## src/rtl/uart_tx_if.sv

```systemverilog
// uart_tx_if: handshake between the register file (master) and the UART
// serial transmit engine (slave).
//   tx_p_data          byte to send, sampled on acceptance
//   uart_tx_data_valid level request, high while a byte is pending
//   par_en / par_typ   parity enable / type (0 even, 1 odd), sampled on acceptance
//   tx_out             serial line, idles high
//   busy               high while a frame is on the line
//   uart_tx_done       one-cycle pulse in the last cycle of the stop bit
interface uart_tx_if #(
  parameter int DATA_W = 8
);
  logic [DATA_W-1:0] tx_p_data;
  logic              uart_tx_data_valid;
  logic              par_en;
  logic              par_typ;
  logic              tx_out;
  logic              busy;
  logic              uart_tx_done;

  modport master (
    output tx_p_data, uart_tx_data_valid, par_en, par_typ,
    input  tx_out, busy, uart_tx_done
  );

  modport slave (
    input  tx_p_data, uart_tx_data_valid, par_en, par_typ,
    output tx_out, busy, uart_tx_done
  );
endinterface

```

## src/rtl/uart_tx_core.sv

```systemverilog
// uart_tx_core: serial transmit engine. Accepts a byte from the register
// file when idle, then shifts out start, DATA_W data bits LSB-first,
// optional parity and one stop bit, each held CLKS_PER_BIT clocks.
//   clk  system clock, rising edge
//   rst  synchronous active-high reset
//   bus  uart_tx_if slave modport (data/valid/parity in; tx_out/busy/done out)
// All outputs are registered: the next-cycle output values are derived from
// the next state in the combinational process and captured with the state.
module uart_tx_core #(
  parameter int CLKS_PER_BIT = 868,
  parameter int DATA_W       = 8
) (
  input  logic     clk,
  input  logic     rst,
  uart_tx_if.slave bus
);
  localparam int CNT_W = $clog2(CLKS_PER_BIT);
  localparam int IDX_W = (DATA_W > 1) ? $clog2(DATA_W) : 1;
  localparam logic [CNT_W-1:0] CNT_LAST = CNT_W'(CLKS_PER_BIT - 1);
  localparam logic [IDX_W-1:0] IDX_LAST = IDX_W'(DATA_W - 1);

  typedef enum logic [2:0] {IDLE, START, DATA, PARITY, STOP} state_t;

  state_t            state, state_n;
  logic [CNT_W-1:0]  cnt, cnt_n;
  logic [IDX_W-1:0]  idx, idx_n;
  logic [DATA_W-1:0] shadow, shadow_n;
  logic              pen, pen_n;
  logic              ptyp, ptyp_n;
  logic              tx_q, tx_n;
  logic              busy_q, busy_n;
  logic              done_q, done_n;
  logic              bit_end;

  assign bit_end = (cnt == CNT_LAST);

  always_ff @(posedge clk) begin
    if (rst) begin
      state  <= IDLE;
      cnt    <= '0;
      idx    <= '0;
      shadow <= '0;
      pen    <= 1'b0;
      ptyp   <= 1'b0;
      tx_q   <= 1'b1;
      busy_q <= 1'b0;
      done_q <= 1'b0;
    end else begin
      state  <= state_n;
      cnt    <= cnt_n;
      idx    <= idx_n;
      shadow <= shadow_n;
      pen    <= pen_n;
      ptyp   <= ptyp_n;
      tx_q   <= tx_n;
      busy_q <= busy_n;
      done_q <= done_n;
    end
  end

  always_comb begin
    state_n  = state;
    cnt_n    = cnt;
    idx_n    = idx;
    shadow_n = shadow;
    pen_n    = pen;
    ptyp_n   = ptyp;

    unique case (state)
      IDLE: begin
        if (bus.uart_tx_data_valid) begin
          shadow_n = bus.tx_p_data;
          pen_n    = bus.par_en;
          ptyp_n   = bus.par_typ;
          cnt_n    = '0;
          state_n  = START;
        end
      end
      START: begin
        if (bit_end) begin
          cnt_n   = '0;
          idx_n   = '0;
          state_n = DATA;
        end else begin
          cnt_n = cnt + CNT_W'(1);
        end
      end
      DATA: begin
        if (bit_end) begin
          cnt_n = '0;
          if (idx == IDX_LAST) state_n = pen ? PARITY : STOP;
          else                 idx_n   = idx + IDX_W'(1);
        end else begin
          cnt_n = cnt + CNT_W'(1);
        end
      end
      PARITY: begin
        if (bit_end) begin
          cnt_n   = '0;
          state_n = STOP;
        end else begin
          cnt_n = cnt + CNT_W'(1);
        end
      end
      STOP: begin
        if (bit_end) begin
          cnt_n   = '0;
          state_n = IDLE;
        end else begin
          cnt_n = cnt + CNT_W'(1);
        end
      end
      default: state_n = IDLE;
    endcase

    // Output values for the cycle after this edge, from the next state.
    tx_n = 1'b1;
    unique case (state_n)
      START:   tx_n = 1'b0;
      DATA:    tx_n = shadow_n[idx_n];
      PARITY:  tx_n = (^shadow_n) ^ ptyp_n;
      default: tx_n = 1'b1;
    endcase
    busy_n = (state_n != IDLE);
    // Done marks the final clock of the stop bit.
    done_n = (state_n == STOP) && (cnt_n == CNT_LAST);
  end

  assign bus.tx_out       = tx_q;
  assign bus.busy         = busy_q;
  assign bus.uart_tx_done = done_q;
endmodule

```

## src/flat_wrapper.sv

```systemverilog
// flat-port wrapper written by rule: the top's interface ports become plain ports
module uart_tx_core_flat 
#(
  parameter int CLKS_PER_BIT = 868,
  parameter int DATA_W       = 8
)
  (clk, rst, bus_tx_p_data, bus_uart_tx_data_valid, bus_par_en, bus_par_typ, bus_tx_out, bus_busy, bus_uart_tx_done);
  uart_tx_if #(.DATA_W(DATA_W)) bus_i ();
  input  logic clk;
  input  logic rst;
  input wire logic [$bits(bus_i.tx_p_data)-1:0] bus_tx_p_data;
  input wire logic [$bits(bus_i.uart_tx_data_valid)-1:0] bus_uart_tx_data_valid;
  input wire logic [$bits(bus_i.par_en)-1:0] bus_par_en;
  input wire logic [$bits(bus_i.par_typ)-1:0] bus_par_typ;
  output wire logic [$bits(bus_i.tx_out)-1:0] bus_tx_out;
  output wire logic [$bits(bus_i.busy)-1:0] bus_busy;
  output wire logic [$bits(bus_i.uart_tx_done)-1:0] bus_uart_tx_done;
  assign bus_i.tx_p_data = bus_tx_p_data;
  assign bus_i.uart_tx_data_valid = bus_uart_tx_data_valid;
  assign bus_i.par_en = bus_par_en;
  assign bus_i.par_typ = bus_par_typ;
  assign bus_tx_out = bus_i.tx_out;
  assign bus_busy = bus_i.busy;
  assign bus_uart_tx_done = bus_i.uart_tx_done;
  uart_tx_core #(.CLKS_PER_BIT(CLKS_PER_BIT), .DATA_W(DATA_W)) u_core (.clk(clk), .rst(rst), .bus(bus_i));
endmodule
```

## config.mk

```make
export PLATFORM = asap7
export DESIGN_NAME = uart_tx_core_flat
export DESIGN_NICKNAME = d
export VERILOG_FILES = /design/src/rtl/uart_tx_if.sv /design/src/rtl/uart_tx_core.sv /design/src/flat_wrapper.sv
export SDC_FILE = /design/constraint.sdc
export NUM_CORES = 1
export LEC_CHECK = 0
export BUFFER_PORTS_ARGS = -buffer_cell BUFx2_ASAP7_75t_R
export CAP_MARGIN = 20
export CORE_MARGIN = 0.5
export CORE_UTILIZATION = 54
export CORNER = BC
export DETAILED_ROUTE_END_ITERATION = 10
export GPL_TIMING_DRIVEN = 0
export HOLD_SLACK_MARGIN = 2.0
export PLACE_DENSITY = 0.85
export SETUP_SLACK_MARGIN = 10.0
export SLEW_MARGIN = 5
export SYNTH_ARGS = -nofsm -noshare
export SYNTH_HDL_FRONTEND = slang
export SYNTH_SLANG_ARGS = --single-unit
```

## constraint.sdc

```tcl
# times in ps, capacitances in fF
create_clock -name clk -period 250 [get_ports clk]
set_input_delay 50 -clock clk [delete_from_list [all_inputs] [get_ports clk]]
set_output_delay 50 -clock clk [all_outputs]
set_load 1 [all_outputs]
```

Word level (Yosys, flattened, before mapping). Cells that the tools add are included.

Register bits: 29. Input bits: 13. Word-level logic and storage cells: 52. Output and inout bits: 3.

Reduce and logical (&&, ||, !) cells: 6. Add/subtract/negate cells: 2. Multiplexer cells: 22. Eq/ne operators: 11. Bitwise operators: 1. Order comparisons: 1.

Operator list (number): $mux W3 (10); $eq A10 B10 Y1 const B (2); $mux W10 (2); $pmux W10 S2 (1); $mux W8 (2); $pmux W3 S5 (1); $eq A3 B2 Y1 const B (4); $add A10 B1 Y10 const B (1); $eq A3 B3 Y1 const B (3); $reduce_xor A8 Y1 (1); $eq A3 B1 Y1 const B (2); $pmux W3 S2 (1); $lt A3 B4 Y1 const B (1); $reduce_or A4 Y1 (1); $add A3 B1 Y3 const B (1); $bmux W1 S3 (1); $logic_not A3 Y1 (1); $mux W1 (3); $pmux W1 S3 (1); $reduce_bool A3 Y1 (1); $reduce_and A2 Y1 (1); $logic_and A1 B1 Y1 (1); $xor A1 B1 Y1 (1).

Longest topological paths before layout. Gate-level depths: netlist (run 1).

Depth in word-level cells: 7. Depth in mapped cells: 10. Depth with buffers taken out: 8.

Least setup slack after synthesis (run 1). No wires, ideal clock.

Path kind: reg-to-reg. Start point: register u_core.cnt[0]. End point: register u_core.tx_q (netlist: u_core.bus.tx_out). Path buffers: 0. Period minus slack after synthesis: 261.2 ps. Arrival time: 246.2 ps. Path slack: -11.2 ps. Required time: 235.0 ps. Cell stages (with the launch flop): 9. Path through: DFFHQNx1 OR2x2 OR5x1 OR4x1 OR5x1 AND3x2 OA211x2 OA211x2 OAI21x1.

Longest elaborated chain between the ends: 6.

RTL lines: start, declared (line uart_tx_core.sv:25) `logic [CNT_W-1:0] cnt, cnt_n;`; start signal, assigned (line uart_tx_core.sv:50) `cnt <= cnt_n;`; $eq A10 B10 Y1 (*) (line uart_tx_core.sv:35) `assign bit_end = (cnt == CNT_LAST);`; $mux W3, on equally long branches (line uart_tx_core.sv:89, uart_tx_core.sv:80); $pmux W3 S2 (line uart_tx_core.sv:69) `unique case (state)`; $bmux W1 S3 (line uart_tx_core.sv:120) `DATA: tx_n = shadow_n[idx_n];`; $mux W1 (implied by the code) (line uart_tx_core.sv:120); $pmux W1 S3 (*) (line uart_tx_core.sv:118) `unique case (state_n)`; end signal, assigned (line uart_tx_core.sv:55) `tx_q <= tx_n;`; end, declared (line uart_tx_core.sv:30) `logic tx_q, tx_n;`.

Mark *: on every way between the ends. The rest lies on a longest branch, timed or not. The select of a mux whose other input is x is not followed. A chain may end at the register's enable or synchronous reset.

Worst setup path after layout (run 1). Ends and elaborated chain as after synthesis.

==> summary.txt, run 1 <==
Synth Instances: 227
drt wl/cell: 1.547 um
Multi-input gate area: 17.61 sq um
clk_skew: 3.066 ps
Hold EP: u_core.cnt[9]$_SDFF_PP0_
mapped cell area: 27.53 sq um
Root Driver: BUFx2
Startpoint Class: flop
first-pass GRT wire length: 791 um
Port Buf Inserts: 14
Syn-to-layout area delta: 19.54%
final setup fails: 0
Sinks on Clock Net: 29
Hold Crit Depth: 2
most common cell after layout, fill and taps aside: BUFx2
RSZ-0062 raised after global routing: true
DRT Pass-1 Iters: 2
post-detailed-placement half-perimeter wirelength: 349 um
Slew Viols, Final: 0
DR WL M3: 260 um
Rows: 26
Max Cap Violations: 0
syn_nets: 240
Detail Route Antenna Nets: 0
antenna diode count: 0
clock slew at reported path FFs: 22 ps
worst endpoint required time: 277 ps
Total Nets Final: 278
layout cell share with drive strength beyond 1: 0.4248
element type at the critical path end: flop
Max IR drop VDD: 3.350 mV
CTS tree: done
R2R cell count: 8
Reg area: 8.544 sq um
DIE WIDTH: 8.139 um
Worst EP arrival: 271 ps
R2R Path End: u_core.bus.tx_out$_SDFF_PP1_
Max-slew headroom: 0.8369
largest net degree at the start of global routing: 11
top post-synthesis cells by area: DFFHQNx1 (31%), XNOR2x2 (8.2%), AO21x1 (6.4%), NAND2x1 (6.0%), NOR2x1 (6.0%)
worst flop-to-flop path startpoint: u_core.cnt[0]$_SDFF_PP0_
TritonCTS Buffers: 5
Hold Path Origin: rst
worst slew pin tran: 52.21 ps
register area share after synthesis: 0.3072
critical-path maximum fanout: 3
post-route cell area: 32.91 sq um
Yosys warnings: 1
DRC viols: 0
routability-driven placement congestion ratio: 0.5286
Worst-Skew Late Latency: 37 ps
Placed Area: 30.08 sq um
gr ovfl total: 0
Final min period: 244.0 ps
most frequent cells in the layout: BUFx2 (25), DFFHQNx1 (23), BUFx3 (21), INVx1 (20), AO21x1 (20)
post-synthesis cell type count: 26
Yosys top cell by area: DFFHQNx1
outcome: finished clean
fmax: 4099 MHz
vias per std cell: 6.695
I/O pins: 16
synthesized area per cell: 0.1213 sq um
Vias: 2129
number of DRC markers in iteration 0: 24
worst slack, placed: -11.02 ps
fin util: 0.6627
WL final: 492 um
CP startpoint: u_core.cnt[0]$_SDFF_PP0_
number of global-route vias before repair: 1886
H-tree depth: 2
Core Region: 49.66 sq um
Final WS setup: 6.049 ps
WL M2: 187 um
Final TNS setup: 0 ps
Max clock buf depth: 2
Initial Utilization: 0.5543
Overall Global Routing Usage: 0.09157
Die Height: 8.139 um
crit share post-route: 0.9758
fillcell total: 256
r2r setup slk: 6 ps
worst min path class: in -> reg
final hold vios: 0
leakage: 23.06 nW
fraction of post-synthesis cell area in the top cell type by area: 0.3072
flops & latches, synth: 29
M4 WL: 38 um
power per cell area: 13670 mW/mm^2
CP Class: reg -> reg
DIE AREA: 66.24 sq um
==> how the worst max path moves through the flow <==
stage                                   end  slack (ps)
3_5_place_dp   u_core.bus.tx_out$_SDFF_PP1_         -11
4_1_cts        u_core.bus.tx_out$_SDFF_PP1_           5
3_3_place_gp   u_core.bus.tx_out$_SDFF_PP1_         -11
5_1_grt        u_core.bus.tx_out$_SDFF_PP1_         0.3
6_report       u_core.bus.tx_out$_SDFF_PP1_           6
2_1_floorplan  u_core.bus.tx_out$_SDFF_PP1_           2
==> through the flow <==
stage / power (mW) / std cells / hold WS [ps]
after floorplan: 0.2907 / 227 / 47.07
after global placement: 0.3041 / 293 / 48.48
after detailed placement: 0.3050 / 293 / 48.64
after CTS: 0.4495 / 310 / 29.12
after global routing: 0.4595 / 318 / 28.05
final: 0.4498 / 318 / 28.87
==> power by group <==
part           internal, mW  total (mW)  switching [mW]
sequential            0.184       0.189         0.00441
clock                0.0856       0.148          0.0626
combinational        0.0608       0.113          0.0522
total                 0.331       0.450           0.119
==> worst max-delay path, stage by stage (launching register included) <==
cell and delay, ps:
DFFHQNx2 45, OR2x2 21, OR5x1 29, OR4x1 27, OR5x1 31, AND3x2 17
OA211x2 26, OA211x2 27, OAI21x1 10
==> flip-flops by register name, indices dropped and copies added, names as in the netlist <==
name / flops
u_core.bus.tx_out: 1
u_core.cnt: 10
u_core.pen: 1
u_core.ptyp: 1
u_core.shadow: 8
u_core.idx: 3
u_core.state: 3
u_core.bus.busy: 1
u_core.bus.uart_tx_done: 1
==> cells in the mapped netlist <==
master,n
AND2x2,6
AND3x1,7
AND3x2,1
AND4x1,4
AND5x1,2
AO21x1,20
AOI211x1,1
AOI21x1,9
BUFx2,8
BUFx3,2
DFFHQNx1,29
INVx1,22
NAND2x1,19
NOR2x1,19
NOR3x1,2
OA211x2,5
OA21x2,15
OA31x2,1
OAI21x1,7
OR2x2,5
OR3x1,13
OR3x2,1
OR4x1,7
OR5x1,5
XNOR2x2,14
XOR2x2,3
==> cells by family (layout without fill, tap and decap cells) <==
family	Yosys count	after routing	share of synthesized area
XOR/XNOR	17	17	0.09905
flip-flops	29	29	0.3072
AND/OR/NAND/NOR	91	91	0.3088
buffers and inverters	32	71	0.06250
AO/OA/AOI/OAI	58	58	0.2225
==> layout make-up <==
cell class              count  area share
plain buffers              10     0.02525
clock buffers               8     0.02747
inverters                  22     0.03013
multi-input cells         166      0.5352
flip-flops and latches     29      0.2596
well taps                  52     0.04608
repair buffers             31     0.07621
==> per-layer routing <==
metal | vias to the layer above | share of wire | global-route usage
M2 | 1155 | 0.38 | 0.2153
M5 | 0 | 0.012 | 0.01692
M7 | - | 0 | 0
M6 | 0 | 0 | 0
M1 | 856 | - | -
M4 | 14 | 0.077 | 0.02672
M3 | 104 | 0.53 | 0.1839
==> timing repair <==
item                                   4_1_cts  5_1_grt
setup buffers                                9        8
setup endpoints to repair                    2        2
resized for setup                           10        7
hold buffers                                 0        0
pin swaps                                    2        5
endpoints found under the hold margin        0        0
Power figures use the tool's default switching activity.
==> inputs of run 2 (changes only) <==
Settings changed: RECOVER_POWER set to 50.
==> summary.txt, run 2 (synthesis gave the netlist of run 1 again) <==
fin util: 0.6621 (about the same)
Worst EP arrival: 271 ps (about the same)
RSZ-0062 raised after global routing: true
DR WL M3: 259 um (-0.38%)
fmax: 4111 MHz (+0.30%)
DRC viols: 0 (unchanged)
CTS tree: done
DIE AREA: 66.24 sq um (unchanged)
Syn-to-layout area delta: 19.44% (about the same)
gr ovfl total: 0 (unchanged)
post-route cell area: 32.88 sq um (about the same)
number of global-route vias before repair: 1886 (unchanged)
layout cell share with drive strength beyond 1: 0.4211 (-0.003759)
Rows: 26 (unchanged)
Root Driver: BUFx2
outcome: finished clean
Port Buf Inserts: 14 (unchanged)
most common cell after layout, fill and taps aside: BUFx2
Max Cap Violations: 0 (unchanged)
Sinks on Clock Net: 29 (unchanged)
Total Nets Final: 278 (unchanged)
fillcell total: 258 (+0.78%)
Initial Utilization: 0.5543 (unchanged)
clk_skew: 3.149 ps (+0.08260 ps)
Final min period: 243.2 ps (-0.7299 ps)
crit share post-route: 0.9729 (-0.002919)
DRT Pass-1 Iters: 2 (unchanged)
worst endpoint required time: 278 ps (about the same)
post-detailed-placement half-perimeter wirelength: 349 um (unchanged)
Worst-Skew Late Latency: 37 ps (about the same)
power per cell area: 13680 mW/mm^2 (+0.10%)
max FFs per register: 10 (unchanged)
number of DRC markers in iteration 0: 21 (-13%)
TritonCTS Buffers: 5 (unchanged)
M4 WL: 38 um (unchanged)
Max-slew headroom: 0.8371 (about the same)
Vias: 2108 (-0.99%)
CP Class: reg -> reg
antenna diode count: 0 (unchanged)
Most flops, register: u_core.cnt
Power Total: 0.4498 mW (about the same)
Max clock buf depth: 2 (unchanged)
drt wl/cell: 1.541 um (-0.41%)
element type at the critical path end: flop
most frequent cells in the layout: BUFx2 (26), DFFHQNx1 (23), INVx1 (20), BUFx3 (20), AO21x1 (20)
biggest regs: u_core.cnt x10, u_core.shadow x8
Overall Global Routing Usage: 0.09157 (unchanged)
Core Region: 49.66 sq um (unchanged)
Max IR drop VDD: 3.351 mV (about the same)
Detail Route Antenna Nets: 0 (unchanged)
first-pass GRT wire length: 791 um (unchanged)
clock slew at reported path FFs: 22 ps (about the same)
leakage: 22.99 nW (-0.31%)
worst slew pin tran: 52.12 ps (-0.08228 ps)
Slew Viols, Final: 0 (unchanged)
Startpoint Class: flop
I/O pins: 16 (unchanged)
Placed Area: 30.08 sq um (unchanged)
Highest Signal Layer: M5
worst min path class: in -> reg
vias per std cell: 6.629 (-0.99%)
H-tree depth: 2 (unchanged)
WL final: 490 um (-0.41%)
final setup fails: 0 (unchanged)
largest net degree at the start of global routing: 11 (unchanged)
critical-path maximum fanout: 3 (unchanged)
hold slack: 28.80 ps (-0.06260 ps)
DIE WIDTH: 8.139 um (unchanged)
routability-driven placement congestion ratio: 0.5286 (unchanged)
final hold vios: 0 (unchanged)
Die Height: 8.139 um (unchanged)
WL M2: 185 um (-1.1%)
[run 2: power breakdown]
group	total (mW)	switching (mW)	leakage, nW	internal, mW
clock	0.148	0.0627	0.718	0.0856
sequential	0.189	0.00441	4.99	0.184
combinational	0.113	0.0522	17.3	0.0608
[run 2: path summary, 6_finish.rpt]
kind,from,to,slack [ps],cells after the start
max,u_core.cnt[0]$_SDFF_PP0_,u_core.bus.tx_out$_SDFF_PP1_,7,8
min,rst,u_core.cnt[9]$_SDFF_PP0_,29,2
max reg2reg,u_core.cnt[0]$_SDFF_PP0_,u_core.bus.tx_out$_SDFF_PP1_,7,8
min reg2reg,u_core.shadow[5]$_SDFF_PP0_,u_core.shadow[5]$_SDFF_PP0_,50,2
[run 2: routing by layer]
metal / vias to the layer above / GRT usage
M2: 1136 / 0.2153
M3: 102 / 0.1839
M5: 0 / 0.01692
M1: 856 / -
M7: - / 0
M6: 0 / 0
M4: 14 / 0.02672
[run 2: final cells by class]
| cell class | instances | area [sq um] | share of cell area |
|---|---|---|---|
| plain buffers | 10 | 0.8311 | 0.02528 |
| clock buffers | 8 | 0.9040 | 0.02749 |
| inverters | 22 | 0.9914 | 0.03016 |
| multi-input cells | 166 | 17.60 | 0.5353 |
| flip-flops and latches | 29 | 8.544 | 0.2599 |
| well taps | 52 | 1.516 | 0.04612 |
| repair buffers | 31 | 2.493 | 0.07583 |
[run 2: repair_timing]
item                       in CTS  in global routing
setup endpoints to repair       2                  2
pin swaps                       2                  5
setup buffers                   9                  8
resized for setup              10                  7
cloned                          0                  0
hold buffers                    0                  0
[run 2: worst max-delay path: stages, from the launching register on]
cell and delay [ps]:
DFFHQNx2 45, OR2x2 21, OR5x1 29, OR4x1 27
OR5x1 31, AND3x2 17, OA211x2 26, OA211x2 27
OAI21x1 10
[run 2: metrics by stage]
step	setup WS [ps]	setup TNS, ps	std cells
2_1_floorplan	1.599	0	227
3_3_place_gp	-10.69	-10.69	293
3_5_place_dp	-11.02	-11.02	293
5_1_grt	0.3295	0	318
6_report	6.779	0	318
4_1_cts	4.751	0	310
==> inputs of run 3 (changes only) <==
==> constraint.sdc (replaced) <==
# times in ps, capacitances in fF
create_clock -name clk -period 250 [get_ports clk]
set_input_delay 12.5 -clock clk [delete_from_list [all_inputs] [get_ports clk]]
set_output_delay 12.5 -clock clk [all_outputs]
set_load 1 [all_outputs]
==> summary.txt, run 3 (synthesis gave the netlist of run 1 again) <==
outcome: finished clean
DRT Pass-1 Iters: 2 (unchanged)
Sinks on Clock Net: 29 (unchanged)
worst slew pin tran: 51.89 ps (-0.2371 ps)
worst slack, placed: -6.530 ps (+4.494 ps)
Worst-Skew Late Latency: 37 ps (about the same)
gr ovfl total: 0 (unchanged)
Final WS setup: 6.480 ps (-0.2988 ps)
final hold vios: 0 (unchanged)
post-detailed-placement half-perimeter wirelength: 349 um (unchanged)
biggest regs: u_core.cnt x10, u_core.shadow x8
Final TNS setup: 0 ps (unchanged)
Power Total: 0.4524 mW (+0.57%)
largest net degree at the start of global routing: 11 (unchanged)
WL final: 499 um (+1.8%)
H-tree depth: 2 (unchanged)
I/O pins: 16 (unchanged)
TritonCTS Buffers: 5 (unchanged)
r2r setup slk: 6 ps (about the same)
critical-path maximum fanout: 3 (unchanged)
Detail Route Antenna Nets: 0 (unchanged)
Slew Viols, Final: 0 (unchanged)
WL M2: 184 um (-0.54%)
power per cell area: 13610 mW/mm^2 (-0.53%)
R2R Path End: u_core.bus.tx_out$_SDFF_PP1_
number of global-route vias before repair: 1902 (+0.85%)
RSZ-0062 raised after global routing: true
vias per std cell: 6.591 (-0.57%)
DIE WIDTH: 8.139 um (unchanged)
Max-slew headroom: 0.8379 (about the same)
first-pass GRT wire length: 795 um (+0.51%)
Worst EP arrival: 271 ps (about the same)
Initial Utilization: 0.5543 (unchanged)
final setup fails: 0 (unchanged)
drt wl/cell: 1.545 um (+0.26%)
Rows: 26 (unchanged)
Placed Cells: 293 (unchanged)
element type at the critical path end: flop
CP max stage delay: 45 ps (about the same)
Core Region: 49.66 sq um (unchanged)
Max Cap Violations: 0 (unchanged)
most frequent cells in the layout: BUFx2 (31), DFFHQNx1 (23), INVx1 (20), BUFx3 (20), AO21x1 (20)
Critical-path top delay cell: DFFHQNx2
Port Buf Inserts: 14 (unchanged)
Most flops, register: u_core.cnt
fmax: 4106 MHz (-0.12%)
Hold Path Origin: bus_tx_p_data[6]
Hold Crit Depth: 4 (+2)
Vias: 2129 (+1.0%)
layout cell share with drive strength beyond 1: 0.4317 (+0.01068)
routability-driven placement congestion ratio: 0.5286 (unchanged)
M4 WL: 41 um (+7.9%)
DRC viols: 0 (unchanged)
DIE AREA: 66.24 sq um (unchanged)
clk_skew: 3.291 ps (+0.1423 ps)
worst min path class: in -> reg
Max IR drop VDD: 3.356 mV (+0.17%)
CTS tree: done
crit share post-route: 0.9741 (+0.001195)
DR WL M3: 265 um (+2.3%)
Total Nets Final: 283 (+1.8%)
critical-path cell list: OR2x2 -> OR5x1 -> OR4x1 -> OR5x1 -> AND3x2 -> OA211x2 -> OA211x2 -> OAI21x1
most common cell after layout, fill and taps aside: BUFx2
Layout Cells excl Fill: 323 (+1.6%)
leakage: 23.21 nW (+0.95%)
Final min period: 243.5 ps (+0.2988 ps)
CP Class: reg -> reg
Max clock buf depth: 2 (unchanged)
worst endpoint required time: 278 ps (about the same)
Startpoint Class: flop
Syn-to-layout area delta: 20.76%
Die Height: 8.139 um (unchanged)
antenna diode count: 0 (unchanged)
number of DRC markers in iteration 0: 31 (+48%)
Root Driver: BUFx2
worst flop-to-flop path startpoint: u_core.cnt[0]$_SDFF_PP0_
clock slew at reported path FFs: 22 ps (about the same)
R2R cell count: 8 (unchanged)
Overall Global Routing Usage: 0.09202 (+0.0004435)
max FFs per register: 10 (unchanged)
Hold EP: u_core.shadow[6]$_SDFF_PP0_
run 3: cell count changes in the layout (fill, tap and decap cells not counted), sizes merged:
cell / previous run / this run
BUF: 49 / 54
run 3: worst max-delay path: cells and delay by family, from the launching register on:
family	cells	cell delay, ps
DFF	1	45
AOI/OAI and AO/OA	3	63
and+or+nand+nor	5	125
run 3: cell type report:
class	instances	area [sq um]
Timing Repair Buffer	36	2.858
Tap cell	52	1.516
Fill cell	257	16.42
Inverter	22	0.9914
Clock buffer	8	0.9040
Buffer	10	0.8311
Multi-Input combinational cell	166	17.60
Sequential cell	29	8.544
run 3: power by group:
group	internal, mW	switching (mW)
combinational	0.0621	0.0527
clock	0.0856	0.0635
sequential	0.184	0.00445
total	0.332	0.121
run 3: routing by layer:
layer | part of all wire | global-route usage
M2 | 0.37 | 0.2153
M5 | 0.012 | 0.01757
M3 | 0.53 | 0.1853
M7 | 0 | 0
M6 | 0 | 0
M4 | 0.082 | 0.02672
run 3: worst max path at each step:
stage | slack, ps | from | end
after CTS | 5 | u_core.cnt[0]$_SDFF_PP0_ | u_core.bus.tx_out$_SDFF_PP1_
after global placement | -6 | u_core.cnt[0]$_SDFF_PP0_ | u_core.bus.tx_out$_SDFF_PP1_
after detailed placement | -7 | u_core.cnt[0]$_SDFF_PP0_ | u_core.bus.tx_out$_SDFF_PP1_
final | 6 | u_core.cnt[0]$_SDFF_PP0_ | u_core.bus.tx_out$_SDFF_PP1_
after floorplan | 2 | u_core.cnt[0]$_SDFF_PP0_ | u_core.bus.tx_out$_SDFF_PP1_
after global routing | 0.3 | u_core.state[1]$_SDFF_PP0_ | u_core.bus.tx_out$_SDFF_PP1_
run 3: repair_timing:
| action | in CTS | in global routing |
|---|---|---|
| endpoints found under the setup margin | 2 | 2 |
| endpoints found under the hold margin | 9 | 1 |
| setup buffers | 9 | 8 |
| resized for setup | 10 | 7 |
| pin swaps | 2 | 5 |
| hold buffers | 4 | 1 |
run 3: metrics by stage:
step                      hold WS [ps]    util  cell area [sq um]
after floorplan                  19.49       -              27.54
after global routing             4.201  0.6694              33.24
after detailed placement         32.64  0.6057              30.08
after CTS                        2.876  0.6494              32.25
final                            3.886  0.6694              33.24
after global placement           32.59  0.6057              30.08
